### src/rtl/cpu_trace_emitter.sv
// ---------------------------------------------------------------------------
// cpu_trace_emitter
//
// Takes one structured write record per valid/ready handshake and serialises
// it as an ASCII trace line, one character per clock, for cpu_checker:
//
//   register write : ^<time>@<pc>: $<grf> <= <data>#
//   memory write   : ^<time>@<pc>: *<addr> <= <data>#
//
// Parameters
//   UPPER_HEX  1 = hex digits a-f emitted as 'A'-'F', 0 = as 'a'-'f'
//   GAP        idle cycles inserted after '#' before accepting again (0..255)
//
// Ports
//   clk         clock, rising edge
//   reset_n     asynchronous reset, active low
//   in_valid    record offered
//   in_ready    emitter can accept a record (registered, high only in IDLE)
//   in_type     1 = register write, 2 = memory write, 0/3 = dropped
//   in_time     four BCD digits, most significant first
//   in_pc       instruction address
//   in_grf      register number (register writes only)
//   in_addr     memory address (memory writes only)
//   in_data     written value
//   char        current ASCII character, 8'h00 when char_valid is low
//   char_valid  char carries a record character this cycle
//   busy        a record is in flight
//   rec_count   number of completed records, wraps
// ---------------------------------------------------------------------------
module cpu_trace_emitter #(
  parameter int UPPER_HEX = 0,
  parameter int GAP       = 0
) (
  input  logic        clk,
  input  logic        reset_n,
  input  logic        in_valid,
  output logic        in_ready,
  input  logic [1:0]  in_type,
  input  logic [15:0] in_time,
  input  logic [31:0] in_pc,
  input  logic [4:0]  in_grf,
  input  logic [31:0] in_addr,
  input  logic [31:0] in_data,
  output logic [7:0]  char,
  output logic        char_valid,
  output logic        busy,
  output logic [15:0] rec_count
);

  // ASCII codes used in the line
  localparam logic [7:0] CH_NUL   = 8'h00;
  localparam logic [7:0] CH_CARET = 8'h5E;  // '^'
  localparam logic [7:0] CH_AT    = 8'h40;  // '@'
  localparam logic [7:0] CH_COLON = 8'h3A;  // ':'
  localparam logic [7:0] CH_SPACE = 8'h20;  // ' '
  localparam logic [7:0] CH_DOLR  = 8'h24;  // '$'
  localparam logic [7:0] CH_STAR  = 8'h2A;  // '*'
  localparam logic [7:0] CH_LT    = 8'h3C;  // '<'
  localparam logic [7:0] CH_EQ    = 8'h3D;  // '='
  localparam logic [7:0] CH_HASH  = 8'h23;  // '#'
  localparam logic [7:0] CH_ZERO  = 8'h30;  // '0'

  // Offset so that 10 + offset lands on 'a' or 'A'
  localparam logic [7:0] HEX_ALPHA_BASE = (UPPER_HEX != 0) ? 8'h37 : 8'h57;

  // WAIT counts down from GAP-1 to 0, giving exactly GAP cycles
  localparam logic [7:0] GAP_LAST = 8'((GAP > 0) ? (GAP - 1) : 0);

  typedef enum logic [3:0] {
    S_IDLE,
    S_CARET,
    S_TIME,
    S_AT,
    S_PC,
    S_COLSP,
    S_TAG,
    S_OPND,
    S_ARROW,
    S_DATA,
    S_HASH,
    S_WAIT
  } state_t;

  state_t      state_reg, state_next;
  logic [2:0]  cnt_reg, cnt_next;      // digit index inside a multi-char field
  logic [7:0]  gap_reg, gap_next;      // remaining WAIT cycles minus one

  logic [1:0]  type_reg;
  logic [15:0] time_reg;
  logic [31:0] pc_reg;
  logic [4:0]  grf_reg;
  logic [31:0] addr_reg;
  logic [31:0] data_reg;

  logic [7:0]  char_reg, char_next;
  logic        char_valid_reg, char_valid_next;
  logic        in_ready_reg;
  logic [15:0] rec_count_reg;

  logic        accept;

  logic [1:0]  tens_dec;
  logic [3:0]  ones_dec;

  logic [3:0]  time_nib;
  logic [3:0]  pc_nib;
  logic [3:0]  addr_nib;
  logic [3:0]  data_nib;

  assign in_ready   = in_ready_reg;
  assign char       = char_reg;
  assign char_valid = char_valid_reg;
  assign busy       = (state_reg != S_IDLE);
  assign rec_count  = rec_count_reg;

  function automatic logic [7:0] hex_char(input logic [3:0] nib);
    if (nib < 4'd10) begin
      return CH_ZERO + {4'h0, nib};
    end
    return HEX_ALPHA_BASE + {4'h0, nib};
  endfunction

  // Index of the most significant non-zero time digit; an all-zero time
  // still prints one digit, so the minimum is 0.
  function automatic logic [2:0] time_msd(input logic [15:0] t);
    if (t[15:12] != 4'h0) return 3'd3;
    if (t[11:8]  != 4'h0) return 3'd2;
    if (t[7:4]   != 4'h0) return 3'd1;
    return 3'd0;
  endfunction

  // Decimal split of the register number (0..31)
  always_comb begin
    tens_dec = 2'd0;
    ones_dec = 4'(grf_reg);
    if (grf_reg >= 5'd30) begin
      tens_dec = 2'd3;
      ones_dec = 4'(grf_reg - 5'd30);
    end else if (grf_reg >= 5'd20) begin
      tens_dec = 2'd2;
      ones_dec = 4'(grf_reg - 5'd20);
    end else if (grf_reg >= 5'd10) begin
      tens_dec = 2'd1;
      ones_dec = 4'(grf_reg - 5'd10);
    end
  end

  assign accept = in_valid && in_ready_reg;

  // Next-state and digit counter. Each state holds for as many cycles as it
  // has characters; cnt counts down so the last character is always cnt=0.
  always_comb begin
    state_next = state_reg;
    cnt_next   = cnt_reg;
    gap_next   = gap_reg;
    case (state_reg)
      S_IDLE: begin
        // Invalid types are consumed here without leaving IDLE
        if (accept && (in_type == 2'd1 || in_type == 2'd2)) begin
          state_next = S_CARET;
        end
      end
      S_CARET: begin
        state_next = S_TIME;
        cnt_next   = time_msd(time_reg);
      end
      S_TIME: begin
        if (cnt_reg == 3'd0) begin
          state_next = S_AT;
        end else begin
          cnt_next = cnt_reg - 3'd1;
        end
      end
      S_AT: begin
        state_next = S_PC;
        cnt_next   = 3'd7;
      end
      S_PC: begin
        if (cnt_reg == 3'd0) begin
          state_next = S_COLSP;
          cnt_next   = 3'd1;
        end else begin
          cnt_next = cnt_reg - 3'd1;
        end
      end
      S_COLSP: begin
        if (cnt_reg == 3'd0) begin
          state_next = S_TAG;
        end else begin
          cnt_next = cnt_reg - 3'd1;
        end
      end
      S_TAG: begin
        state_next = S_OPND;
        if (type_reg == 2'd1) begin
          cnt_next = (grf_reg >= 5'd10) ? 3'd1 : 3'd0;
        end else begin
          cnt_next = 3'd7;
        end
      end
      S_OPND: begin
        if (cnt_reg == 3'd0) begin
          state_next = S_ARROW;
          cnt_next   = 3'd3;
        end else begin
          cnt_next = cnt_reg - 3'd1;
        end
      end
      S_ARROW: begin
        if (cnt_reg == 3'd0) begin
          state_next = S_DATA;
          cnt_next   = 3'd7;
        end else begin
          cnt_next = cnt_reg - 3'd1;
        end
      end
      S_DATA: begin
        if (cnt_reg == 3'd0) begin
          state_next = S_HASH;
        end else begin
          cnt_next = cnt_reg - 3'd1;
        end
      end
      S_HASH: begin
        if (GAP == 0) begin
          state_next = S_IDLE;
        end else begin
          state_next = S_WAIT;
          gap_next   = GAP_LAST;
        end
      end
      S_WAIT: begin
        if (gap_reg == 8'd0) begin
          state_next = S_IDLE;
        end else begin
          gap_next = gap_reg - 8'd1;
        end
      end
      default: begin
        state_next = S_IDLE;
      end
    endcase
  end

  // Character for the state/digit about to be entered, so char is registered
  // alongside the state that produced it.
  assign time_nib = time_reg[{cnt_next[1:0], 2'b00} +: 4];
  assign pc_nib   = pc_reg[{cnt_next, 2'b00} +: 4];
  assign addr_nib = addr_reg[{cnt_next, 2'b00} +: 4];
  assign data_nib = data_reg[{cnt_next, 2'b00} +: 4];

  always_comb begin
    char_next       = CH_NUL;
    char_valid_next = 1'b1;
    case (state_next)
      S_CARET: char_next = CH_CARET;
      // BCD digits above 9 deliberately fall through the hex table
      S_TIME:  char_next = hex_char(time_nib);
      S_AT:    char_next = CH_AT;
      S_PC:    char_next = hex_char(pc_nib);
      S_COLSP: char_next = cnt_next[0] ? CH_COLON : CH_SPACE;
      S_TAG:   char_next = (type_reg == 2'd1) ? CH_DOLR : CH_STAR;
      S_OPND: begin
        if (type_reg == 2'd1) begin
          char_next = cnt_next[0] ? (CH_ZERO + {6'h0, tens_dec})
                                  : (CH_ZERO + {4'h0, ones_dec});
        end else begin
          char_next = hex_char(addr_nib);
        end
      end
      S_ARROW: begin
        case (cnt_next[1:0])
          2'd2:    char_next = CH_LT;
          2'd1:    char_next = CH_EQ;
          default: char_next = CH_SPACE;
        endcase
      end
      S_DATA:  char_next = hex_char(data_nib);
      S_HASH:  char_next = CH_HASH;
      default: begin
        char_next       = CH_NUL;
        char_valid_next = 1'b0;
      end
    endcase
  end

  always_ff @(posedge clk or negedge reset_n) begin
    if (!reset_n) begin
      state_reg      <= S_IDLE;
      cnt_reg        <= 3'd0;
      gap_reg        <= 8'd0;
      type_reg       <= 2'd0;
      time_reg       <= 16'h0;
      pc_reg         <= 32'h0;
      grf_reg        <= 5'd0;
      addr_reg       <= 32'h0;
      data_reg       <= 32'h0;
      char_reg       <= CH_NUL;
      char_valid_reg <= 1'b0;
      in_ready_reg   <= 1'b0;
      rec_count_reg  <= 16'h0;
    end else begin
      state_reg      <= state_next;
      cnt_reg        <= cnt_next;
      gap_reg        <= gap_next;
      char_reg       <= char_next;
      char_valid_reg <= char_valid_next;
      // Ready is simply "will be in IDLE next cycle", so it rises one edge
      // after reset release and stays up across a dropped record.
      in_ready_reg   <= (state_next == S_IDLE);
      if (accept) begin
        type_reg <= in_type;
        time_reg <= in_time;
        pc_reg   <= in_pc;
        grf_reg  <= in_grf;
        addr_reg <= in_addr;
        data_reg <= in_data;
      end
      if (state_reg == S_HASH) begin
        rec_count_reg <= rec_count_reg + 16'd1;
      end
    end
  end

endmodule

### config.mk
export PLATFORM = asap7
export DESIGN_NAME = cpu_trace_emitter
export DESIGN_NICKNAME = d
export VERILOG_FILES = /design/src/rtl/cpu_trace_emitter.sv
export SDC_FILE = /design/constraint.sdc
export NUM_CORES = 1
export LEC_CHECK = 0
export BUFFER_PORTS_ARGS = -buffer_cell BUFx2_ASAP7_75t_R
export CORE_MARGIN = 2.5
export CORE_UTILIZATION = 45
export CORNER = TC
export DETAILED_ROUTE_END_ITERATION = 6
export PLACE_DENSITY = 0.79
export SYNTH_ARGS = -nofsm -noshare
export SYNTH_HDL_FRONTEND = slang
export SYNTH_SLANG_ARGS = --single-unit
### constraint.sdc
# times in ps, capacitances in fF
create_clock -name clk -period 1070 [get_ports clk]
set_input_delay 53.5 -clock clk [delete_from_list [all_inputs] [get_ports clk]]
set_output_delay 53.5 -clock clk [all_outputs]
set_load 5 [all_outputs]
**Word level (Yosys, flattened, before mapping)**

Cells that the tools add are included.

- Flip-flop bits (word level): 160
- Logic and storage cells: 142
- Output and inout port bits: 27
- Input port bits: 122

- Shifts and indexed selects: 4
- Reduce and logical (&&, ||, !) cells: 14
- $lt $le $gt $ge: 7
- Eq/ne operators: 26
- Bitwise operators: 1
- $add $sub $neg: 16
- Mux-type cells: 61

Operator list:

| operator | number |
|---|---|
| $shiftx A32 B6 Y4 | 3 |
| $pmux W8 S10 | 1 |
| $mux W8 | 9 |
| $mux W4 | 12 |
| $pmux W4 S11 | 1 |
| $add A6 B4 Y7 const A | 5 |
| $mux W3 | 11 |
| $add A7 B4 Y8 const A | 4 |
| $eq A4 B3 Y1 const B | 8 |
| $eq A4 B4 Y1 const B | 7 |
| $mux W1 | 21 |
| $pmux W3 S7 | 1 |
| $add A16 B1 Y16 const B | 1 |
| $eq A4 B2 Y1 const B | 4 |
| $lt A4 B4 Y1 const B | 4 |
| $reduce_bool A4 Y1 | 4 |
| $shiftx A16 B5 Y4 | 1 |
| $ge A5 B5 Y1 const B | 2 |
| $pmux W5 S2 | 1 |
| $reduce_or A10 Y1 | 1 |
| $eq A4 B1 Y1 const B | 2 |
| $logic_not A4 Y1 | 2 |
| $logic_not A8 Y1 | 1 |
| $sub A4 B4 Y4 const B | 2 |
| 16 further kinds | 21 |

**Longest topological paths before layout**

Gate-level depths: netlist (run 1).

- Depth after elaboration: 20
- Depth in mapped cells: 15
- Mapped depth without buffers: 12

**Least setup slack after synthesis (run 1)**

No wires, ideal clock.

- Kind: register to register
- From: register state_reg[1]
- To: register rec_count_reg[15] (netlist: rec_count[15])
- Data required time: 1042.0 ps
- Stages on the path, launching flop included: 12
- Data arrival time: 461.7 ps
- Slack: 580.3 ps
- Clock period less this slack: 489.7 ps
- Path buffers: 0
- Setup time: 28.0 ps
- Path through: DFFASRHQNx1 -> INVx1 -> NAND2x1 -> OR3x1 -> OR4x1 -> OR3x1 -> OR3x1 -> OR3x1 -> OR3x1 -> OR3x1 -> OR2x2 -> XNOR2x1

- Word-level cells in the longest chain between the ends: 1

RTL lines:

| element | RTL line | source |
|---|---|---|
| start: declaration | 84 | `state_t state_reg, state_next;` |
| start signal: assignment | 303 | `state_reg <= state_next;` |
| $eq A4 B4 Y1 | 319 | `if (state_reg == S_HASH) begin` |
| end signal: assignment | 320 | `rec_count_reg <= rec_count_reg + 16'd1;` |
| end: declaration | 98 | `logic [15:0] rec_count_reg;` |

Every way passes these cells.
A chain may end at the register's enable or synchronous reset.

**Final worst setup path (run 1)**

- From: register state_reg[0]
- To: register char_reg[3] (netlist: char[3])

- Word-level cells in the longest chain between the ends: 11
- Elaborated cells between the ends (all ways): 72
- Those cells by class: add/sub (8); order compare (4); eq/ne (22); shift (4); mux (32); reduce/logical (2)

RTL lines:

| element | RTL line | source |
|---|---|---|
| $eq A4 B4 Y1 (tied with other cells) | 156 | `case (state_reg)` |
| $reduce_or A3 Y1 (no source line) | - |  |
| $pmux W3 S7 | 156 |  |
| $shiftx A32 B6 Y4 | 249 | `assign addr_nib = addr_reg[{cnt_next, 2'b00} +: 4];` |
| $lt A4 B4 Y1 | 117 | `if (nib < 4'd10) begin` |
| $mux W1 | 117 |  |
| $mux W1 | 264 | `if (type_reg == 2'd1) begin` |
| $mux W1 | 255 | `case (state_next)` |
| $mux W8 | 120 | `return HEX_ALPHA_BASE + {4'h0, nib};` |
| $mux W8 | 264 |  |
| $pmux W8 S10 (*) | 255 |  |
| via char_next[3] | 95 | `logic [7:0] char_reg, char_next;` |
| end signal: assignment | 306 | `char_reg <= char_next;` |
| end: declaration | 95 |  |

The timed path passes the listed nets; every way through them passes the cells marked *. The select of a mux whose other input is x is not followed.

==> results of run 1 <==
final timing paths:
check | startpoint | endpoint | cells after the start
worst max register to register | state_reg[0]$_DFF_PN0_ | char[3]$_DFF_PN0_ | 12
min in group asynchronous | reset_n | data_reg[27]$_DFFE_PN0P_ | 3
worst max-delay path | state_reg[0]$_DFF_PN0_ | char[3]$_DFF_PN0_ | 12
worst min register to register | gap_reg[7]$_DFFE_PN0P_ | gap_reg[7]$_DFFE_PN0P_ | 1
max in group asynchronous | reset_n | time_reg[0]$_DFFE_PN0P_ | 3
worst min-delay path | in_pc[5] | pc_reg[5]$_DFFE_PN0P_ | 3
tightest hold or removal path, cell delays in order:
cell and delay, ps:
BUFx2 15, BUFx2 17, AO21x1 20
area by class of cell:
type	instances	area [µm²]
inverters	57	2.566
tie cells	160	6.998
multi-input cells	635	65.17
fillers	1348	120.5
clock buffers	18	3.572
clock inverters	14	2.508
flip-flops and latches	159	60.27
repair buffers	356	26.87
well taps	126	3.674
metrics by stage:
step	instances	utilization
floorplan	1074	-
detailed placement	1287	0.5129
global route	1525	0.5876
finish	1525	0.5876
CTS	1481	0.5741
global placement	1287	0.5129
kinds of logic after synthesis:
kind of cell               count (synthesis)  synth area share
buffers and inverters                    120           0.05840
AOI/OAI and AO/OA                        301            0.2513
other                                      2         0.0006562
and+or+nand+nor                          311            0.2099
xor gates and xnor gates                  22           0.02668
adders and majority gates                  1         0.0009843
DFF                                      159            0.4521
routing by layer:
layer | track usage | vias up
M1 | - | 3956
M2 | 0.1712 | 5837
M3 | 0.1659 | 833
M4 | 0.03094 | 118
M5 | 0.02603 | 0
M6 | 0 | 0
M7 | 0 | -
where the power goes:
part           leakage [µW]  switching (µW)  internal [µW]  total (µW)
Combinational        0.0835             459            417         876
Clock               0.00758            82.0           79.1         161
Sequential           0.0265            75.9            268         344
Total                 0.118             617            764        1380
synthesized netlist by cell type, types with 2 or more instances:
library cell,count,area (µm²)
AND2x2,43,3.762
AND3x1,33,2.887
AND4x1,15,1.531
AO211x2,11,2.566
AO21x1,150,13.12
AO221x1,11,1.604
AO22x1,2,0.2624
AO32x1,4,0.4666
AO33x2,2,0.2916
AOI211x1,11,1.925
AOI21x1,21,2.449
BUFx2,42,3.062
BUFx3,15,1.312
BUFx6f,5,0.7290
DFFASRHQNx1,159,60.27
INVx1,53,2.318
INVx2,3,0.1750
NAND2x1,49,4.287
NAND3x1,4,0.6415
NOR2x1,125,10.94
OA211x2,45,5.249
OA21x2,17,1.735
OA22x2,3,0.4374
OAI21x1,15,1.750
OAI22x1,2,0.2916
OR2x2,5,0.4374
OR3x1,25,2.187
OR4x1,8,0.8165
OR5x1,3,0.3499
XNOR2x1,2,0.3499
XNOR2x2,16,2.566
XOR2x2,4,0.6415
==> results_dict.tcl, run 1 <==
set metrics [dict create \
    cts_root_buf "BUFx4" \
    io_pins 149 \
    vias 10744 \
    dr_wl_m4_um 407 \
    post_drt_wl_per_cell_um 2.271 \
    place_area_um2 149.8 \
    drv_slew 0 \
    crit_family "simple AND/OR/NAND/NOR gates" \
    syn_inst 916 \
    port_buffers 147 \
    post-route-drc-count 0 \
    fin_crit_sh 0.6832 \
    end_kind "flop" \
    die_height_um 22.21 \
    coreArea_um2 292.1 \
    min_period_ps 731.0 \
    yosysWarnings 1 \
    synth_flop_cell "DFFASRHQNx1" \
    clk_latency_ps 89 \
    synth_area_per_cell_um2 0.1455 \
    grt_pass1_vias 9494 \
    postCtsSetupBuffers 0 \
    num_rows 63 \
    postRouteAntennaNets 0 \
    synthDistinctLibCells 45 \
    layout_common_cells "BUFx2 (350), DFFASRHQNx1 (159), TIEHIx1 (159), AO21x1 (150), NOR2x1 (125)" \
    start_util 0.4564 \
    drive_gt1_frac 0.3896 \
    finClkSkew_ps 9.039 \
    cts_tree "done" \
    cp_num_buf_inv 1 \
    critPathSlowestCell "DFFASRHQNx1" \
    required_ps 1147 \
    path_cells "NOR2x1, AND3x1, OR3x1, OA211x2, OAI22x1, INVx2, AND3x1, OA211x2, OR4x1, AND4x1, OR4x1, AO221x1" \
    critPathMaxFanout 24 \
    syn_area_um2 133.3 \
    power_uw 1381 \
    startpoint_type "flop" \
    grt_overflow 0 \
    rsz0062_at_grt "false" \
    power.density_nw_per_um2 8048 \
    finalNetCount 1508 \
    fin_setup_tns_ps 0 \
    status "finished, final reports clean" \
    whs_ps 2.569 \
    wl_m2_mm 1.170 \
    final_common_cell "BUFx2" \
    grt_pass1_wl_mm 5.100 \
    place_ws_ps 360.5 \
    timing.fmax_mhz 1368 \
    via_per_inst 7.045 \
    route.m3.wl_mm 1.722 \
    finalWorstSetupSlack_ps 339.0 \
    ys_seq_elements 159 \
    critPathArrivalTime_ps 808 \
    ys_async_sr_fraction 1.000 \
    die_x_um 22.21 \
    criticalPathCategory "flop to flop" \
    numCtsBuffers 17 \
    hpwl_mm 2.353 \
    grt_max_degree 179 \
    ir_worst_vdd_mv 3.757 \
    dr.first_iter.drc_count 384 \
    cts_max_level 4 \
    dieArea_um2 493.4 \
    syn2layout_area_growth_pct 28.74 \
    clk_pin_slew_ps 19 \
    p_leak_uw 0.1176 \
    gp_congestion 0.6217 \
    cts_hold_buf 162 \
    drv_cap 0 \
    antenna_cells 0 \
    drt-total-wl_mm 3.464 \
    ys_seq_area_frac 0.4521 \
    slowest_delay_ps 114 \
    regToRegSetupSlack_ps 339 \
    grt_usage 0.08086 \
    hold_class "primary input to flop" \
    fin_area_um2 171.6 \
    worst_pin_slew_ps 266.4 \
    cts_buffer_depth 2 \
    cts_resized 0 \
    top_layer_used "M5" \
    finalSetupViolCount 0 \
    hold_viol_final 0 \
    relSlewSlack 0.1675 \
    clock_sinks 159 \
    dr.pass1.iters 5 \
]
No activity file was read; power rests on OpenSTA's default activity.
==> run 2, diff against run 1 <==
clock period = 754 ps   (was 1070 ps; I/O delays follow)
==> run 2 against run 1 <==
The run now ends with slew limit unresolved. Sequential share of layout area down 0.81 points. Clock skew down 0.70 ps. Combinational power up 43%. Maximum frequency up 17%. Critical path depth down 1. Worst hold slack worse by 2.3 ps. Worst setup slack worse by 210 ps. Critical path type unchanged.
==> results_dict.tcl, run 2 (synthesized netlist as in run 1, its figures left out) <==
set metrics [dict create \
    post_drt_wl_per_cell_um 2.168 \
    fin_crit_sh 0.8276 \
    post-route-drc-count 0 \
    status "complete, but fails checks" \
    finalNetCount 1575 \
    hold_viol_final 0 \
    timing.fmax_mhz 1603 \
    dieArea_um2 493.4 \
    hold_class "primary input to asynchronous set/reset pin" \
    wl_m2_mm 1.153 \
    num_rows 63 \
    clk_latency_ps 89 \
    drv_cap 0 \
    start_util 0.4564 \
    critPathArrivalTime_ps 689 \
    critPathMaxFanout 38 \
    end_kind "flop" \
    antenna_cells 0 \
    grt_overflow 0 \
    drt-total-wl_mm 3.451 \
    gp_congestion 0.6089 \
    hpwl_mm 2.417 \
    cts_max_level 4 \
    via_per_inst 6.871 \
    postCtsSetupBuffers 0 \
    drive_gt1_frac 0.4175 \
    cts_buffer_depth 2 \
    grt_pass1_wl_mm 5.235 \
    vias 10938 \
    cts_root_buf "BUFx4" \
    fin_util 0.6014 \
    finalSetupViolCount 0 \
    syn2layout_area_growth_pct 31.77 \
    grt_usage 0.08274 \
    die_height_um 22.21 \
    grt_pass1_vias 9849 \
    finalNonFillerCells 1592 \
    postRouteAntennaNets 0 \
    ir_worst_vdd_mv 6.862 \
    finClkSkew_ps 8.339 \
    power_uw 1965 \
    cts_tree "done" \
    required_ps 819 \
    numCtsBuffers 17 \
    io_pins 149 \
    worst_pin_slew_ps 387.7 \
    dr.first_iter.drc_count 383 \
    grt_max_degree 121 \
    layout_common_cells "BUFx2 (413), DFFASRHQNx1 (159), TIEHIx1 (159), AO21x1 (150), NOR2x1 (125)" \
    clk_pin_slew_ps 18 \
    port_buffers 147 \
    clock_sinks 159 \
    startpoint_type "flop" \
    min_period_ps 624.0 \
    final_common_cell "BUFx2" \
    criticalPathCategory "flop to flop" \
    fin_setup_tns_ps 0 \
    dr.pass1.iters 4 \
    route.m3.wl_mm 1.739 \
    violations "slew limit" \
    place_ws_ps 146.5 \
    dp.cells 1293 \
    relSlewSlack -0.2117 \
    power.density_nw_per_um2 11190 \
    coreArea_um2 292.1 \
    dr_wl_m4_um 410 \
    drv_slew 77 \
    die_x_um 22.21 \
    finalWorstSetupSlack_ps 130.0 \
    rsz0062_at_grt "false" \
    p_leak_uw 0.1209 \
]
-- run 2: cell count changes in the layout (fill, tap and decap cells not counted), sizes merged --
cell / before / now
BUF: 374 / 440
CKINVDC: 4 / 3
INV: 67 / 69
-- run 2: power breakdown --
part	internal [µW]	switching [µW]
logic	596	654
clock network	107	116
registers	381	111
total	1080	881
-- run 2: repair_timing --
| action | 4_1_cts | 5_1_grt |
|---|---|---|
| hold buffers | 243 | 24 |
| resized for setup | 0 | 0 |
| endpoints found under the hold margin | 189 | 24 |
| endpoints found under the setup margin | 0 | 0 |
-- run 2: area by class of cell --
class / instances / area (µm²)
inverter: 57 / 2.566
fill: 1308 / 116.4
clock buffer: 17 / 3.368
multi-input combinational: 635 / 65.17
tap: 126 / 3.674
tie: 160 / 6.998
clock inverter: 15 / 2.391
sequential: 159 / 60.27
timing repair buffer: 423 / 31.23
-- run 2: metal layers --
layer	vias up	GRT usage	part of all wire
M4	122	0.03038	0.12
M7	-	0	0
M5	0	0.02283	0.043
M3	838	0.1717	0.50
M6	0	0	0
M2	5887	0.1777	0.33
M1	4091	-	-
-- run 2: per-stage QoR --
stage               cell area (µm²)  hold WS, ps
detailed placement            150.5        56.95
finish                        175.7       0.2942
CTS                           173.9      0.08357
global placement              150.5        55.78
floorplan                     140.2        16.54
global route                  175.7      0.06153
-- run 2: critical path: stages, from the launching register on --
cell and delay (ps):
DFFASRHQNx1 117, AND3x1 45, NAND2x1 21, AO21x1 88, OAI21x1 68, BUFx6f 46, AND2x2 38, OR3x1 28
OA211x2 47, OA222x2 35, AOI211x1 17, AO211x2 26
-- run 2: path summary, 6_finish.rpt --
check / from / to / slack [ps] / cells past startpoint
max: state_reg[2]$_DFF_PN0_ / char[0]$_DFF_PN0_ / 130 / 11
min: reset_n / grf_reg[3]$_DFFE_PN0P_ / 0.3 / 3
max reg2reg: state_reg[2]$_DFF_PN0_ / char[0]$_DFF_PN0_ / 130 / 11
min reg2reg: gap_reg[7]$_DFFE_PN0P_ / gap_reg[7]$_DFFE_PN0P_ / 56 / 1
max in group asynchronous: reset_n / pc_reg[28]$_DFFE_PN0P_ / 592 / 4
min in group clk: in_data[13] / data_reg[13]$_DFFE_PN0P_ / 4 / 4
==> run 3, diff against run 2 <==
PLACE_DENSITY = 0.81   (was 0.79)
clock period = 570 ps   (was 754 ps; I/O delays follow)
==> run 3 against run 2 <==
The flow now finishes without violations. Critical path depth up 2. Worst setup slack worse by 120 ps. Global-route usage up 0.38 points. Clock-buffer cell count up 1. Via count up 6.9%. Final cell count up 6.6%. Wire length up 9.5%. Worst hold slack better by 2.1 ps.
==> results_dict.tcl, run 3 (synthesized netlist as in run 1, its figures left out) <==
set metrics [dict create \
    ir_worst_vdd_mv 7.619 \
    power_uw 2777 \
    clock_sinks 159 \
    antenna_cells 0 \
    rsz0062_at_grt "false" \
    finalWorstSetupSlack_ps 10.12 \
    fillCellCount 1269 \
    cts_root_buf "BUFx4" \
    end_kind "flop" \
    port_buffers 147 \
    die_height_um 22.21 \
    min_period_ps 559.9 \
    cts_max_level 4 \
    hold_class "primary input to asynchronous set/reset pin" \
    finClkSkew_ps 7.282 \
    vias 11694 \
    fin_setup_tns_ps 0 \
    status "finished, final reports clean" \
    numCtsBuffers 17 \
    dr.pass1.iters 4 \
    dieArea_um2 493.4 \
    regToRegSetupSlack_ps 10 \
    syn2layout_area_growth_pct 38.08 \
    critPathMaxFanout 64 \
    drv_cap 0 \
    cts_resized 0 \
    gp_congestion 0.6078 \
    power.density_nw_per_um2 15090 \
    dp.cells 1299 \
    criticalPathCategory "flop to flop" \
    cts_hold_buf 267 \
    hold_viol_final 0 \
    start_util 0.4564 \
    num_rows 63 \
    post-route-drc-count 0 \
    grt_max_degree 130 \
    fin_util 0.6302 \
    startpoint_type "flop" \
    io_pins 149 \
    post_drt_wl_per_cell_um 2.227 \
    grt_pass1_vias 10127 \
    drive_gt1_frac 0.4564 \
    final_common_cell "BUFx2" \
    drt-total-wl_mm 3.780 \
    postRouteAntennaNets 0 \
    cts_buffer_depth 2 \
    clk_latency_ps 89 \
    die_x_um 22.21 \
    cts_tree "done" \
    grt_pass1_wl_mm 5.438 \
    relSlewSlack 0.04297 \
    timing.fmax_mhz 1786 \
    reg2reg_to "char[0]$_DFF_PN0_" \
    drv_slew 0 \
    place_ws_ps 40.62 \
    dr.first_iter.drc_count 417 \
    grt_usage 0.08652 \
    required_ps 637 \
    critPathArrivalTime_ps 627 \
    reg2reg_depth 13 \
    finalNetCount 1680 \
    postCtsSetupBuffers 0 \
    via_per_inst 6.891 \
    grt_overflow 0 \
    rr_startpoint "state_reg[1]$_DFF_PN0_" \
    finalSetupViolCount 0 \
    clk_pin_slew_ps 17 \
    fin_crit_sh 0.9822 \
    finalNonFillerCells 1697 \
    coreArea_um2 292.1 \
    p_leak_uw 0.1289 \
    layout_common_cells "BUFx2 (512), DFFASRHQNx1 (159), TIEHIx1 (159), AO21x1 (150), NOR2x1 (125)" \
    hpwl_mm 2.400 \
    worst_pin_slew_ps 306.3 \
]
[run 3: metal layers]
metal | routed length, µm | track usage
M7 | 0 | 0
M3 | 1914 | 0.1791
M6 | 0 | 0
M4 | 486 | 0.03213
M5 | 185 | 0.02439
M2 | 1194 | 0.1852
[run 3: report_power, final]
part	switching, µW	internal [µW]
sequential	138	504
clock	152	146
combinational	935	902
[run 3: area by class of cell]
cell class              instances  area (µm²)  share of cell area
well taps                     126       3.674             0.01996
tie cells                     160       6.998             0.03802
clock inverters                14       2.741             0.01489
multi-input cells             635       65.17              0.3540
clock buffers                  18       3.572             0.01940
inverters                      57       2.566             0.01394
repair buffers                528       39.09              0.2123
flip-flops and latches        159       60.27              0.3274
[run 3: worst max-delay path, stage by stage (launching register included)]
cell and delay [ps]:
DFFASRHQNx1 90, BUFx3 38, AND4x1 39, NOR2x1 13, AO21x1 24, OA21x2 26, OAI21x1 18, BUFx6f 39
AOI211x1 57, OR3x1 49, AOI22x1 28, NOR2x1 26, AOI211x1 20, AO211x2 25
[run 3: worst max path at each step]
stage                                start                        end  slack, ps
CTS                 state_reg[1]$_DFF_PN0_          char[3]$_DFF_PN0_         36
floorplan           state_reg[1]$_DFF_PN0_  rec_count[15]$_DFFE_PN0P_         80
global route        state_reg[1]$_DFF_PN0_          char[0]$_DFF_PN0_          6
detailed placement  state_reg[1]$_DFF_PN0_          char[3]$_DFF_PN0_         41
global placement    state_reg[1]$_DFF_PN0_          char[3]$_DFF_PN0_         47
finish              state_reg[1]$_DFF_PN0_          char[0]$_DFF_PN0_         10
[run 3: through the flow]
| stage | area (µm²) | hold WS [ps] |
|---|---|---|
| floorplan | 140.2 | 7.337 |
| global placement | 151.1 | 43.62 |
| detailed placement | 151.1 | 44.28 |
| CTS | 176.9 | -39.22 |
| global route | 184.1 | 3.699 |
| finish | 184.1 | 2.360 |
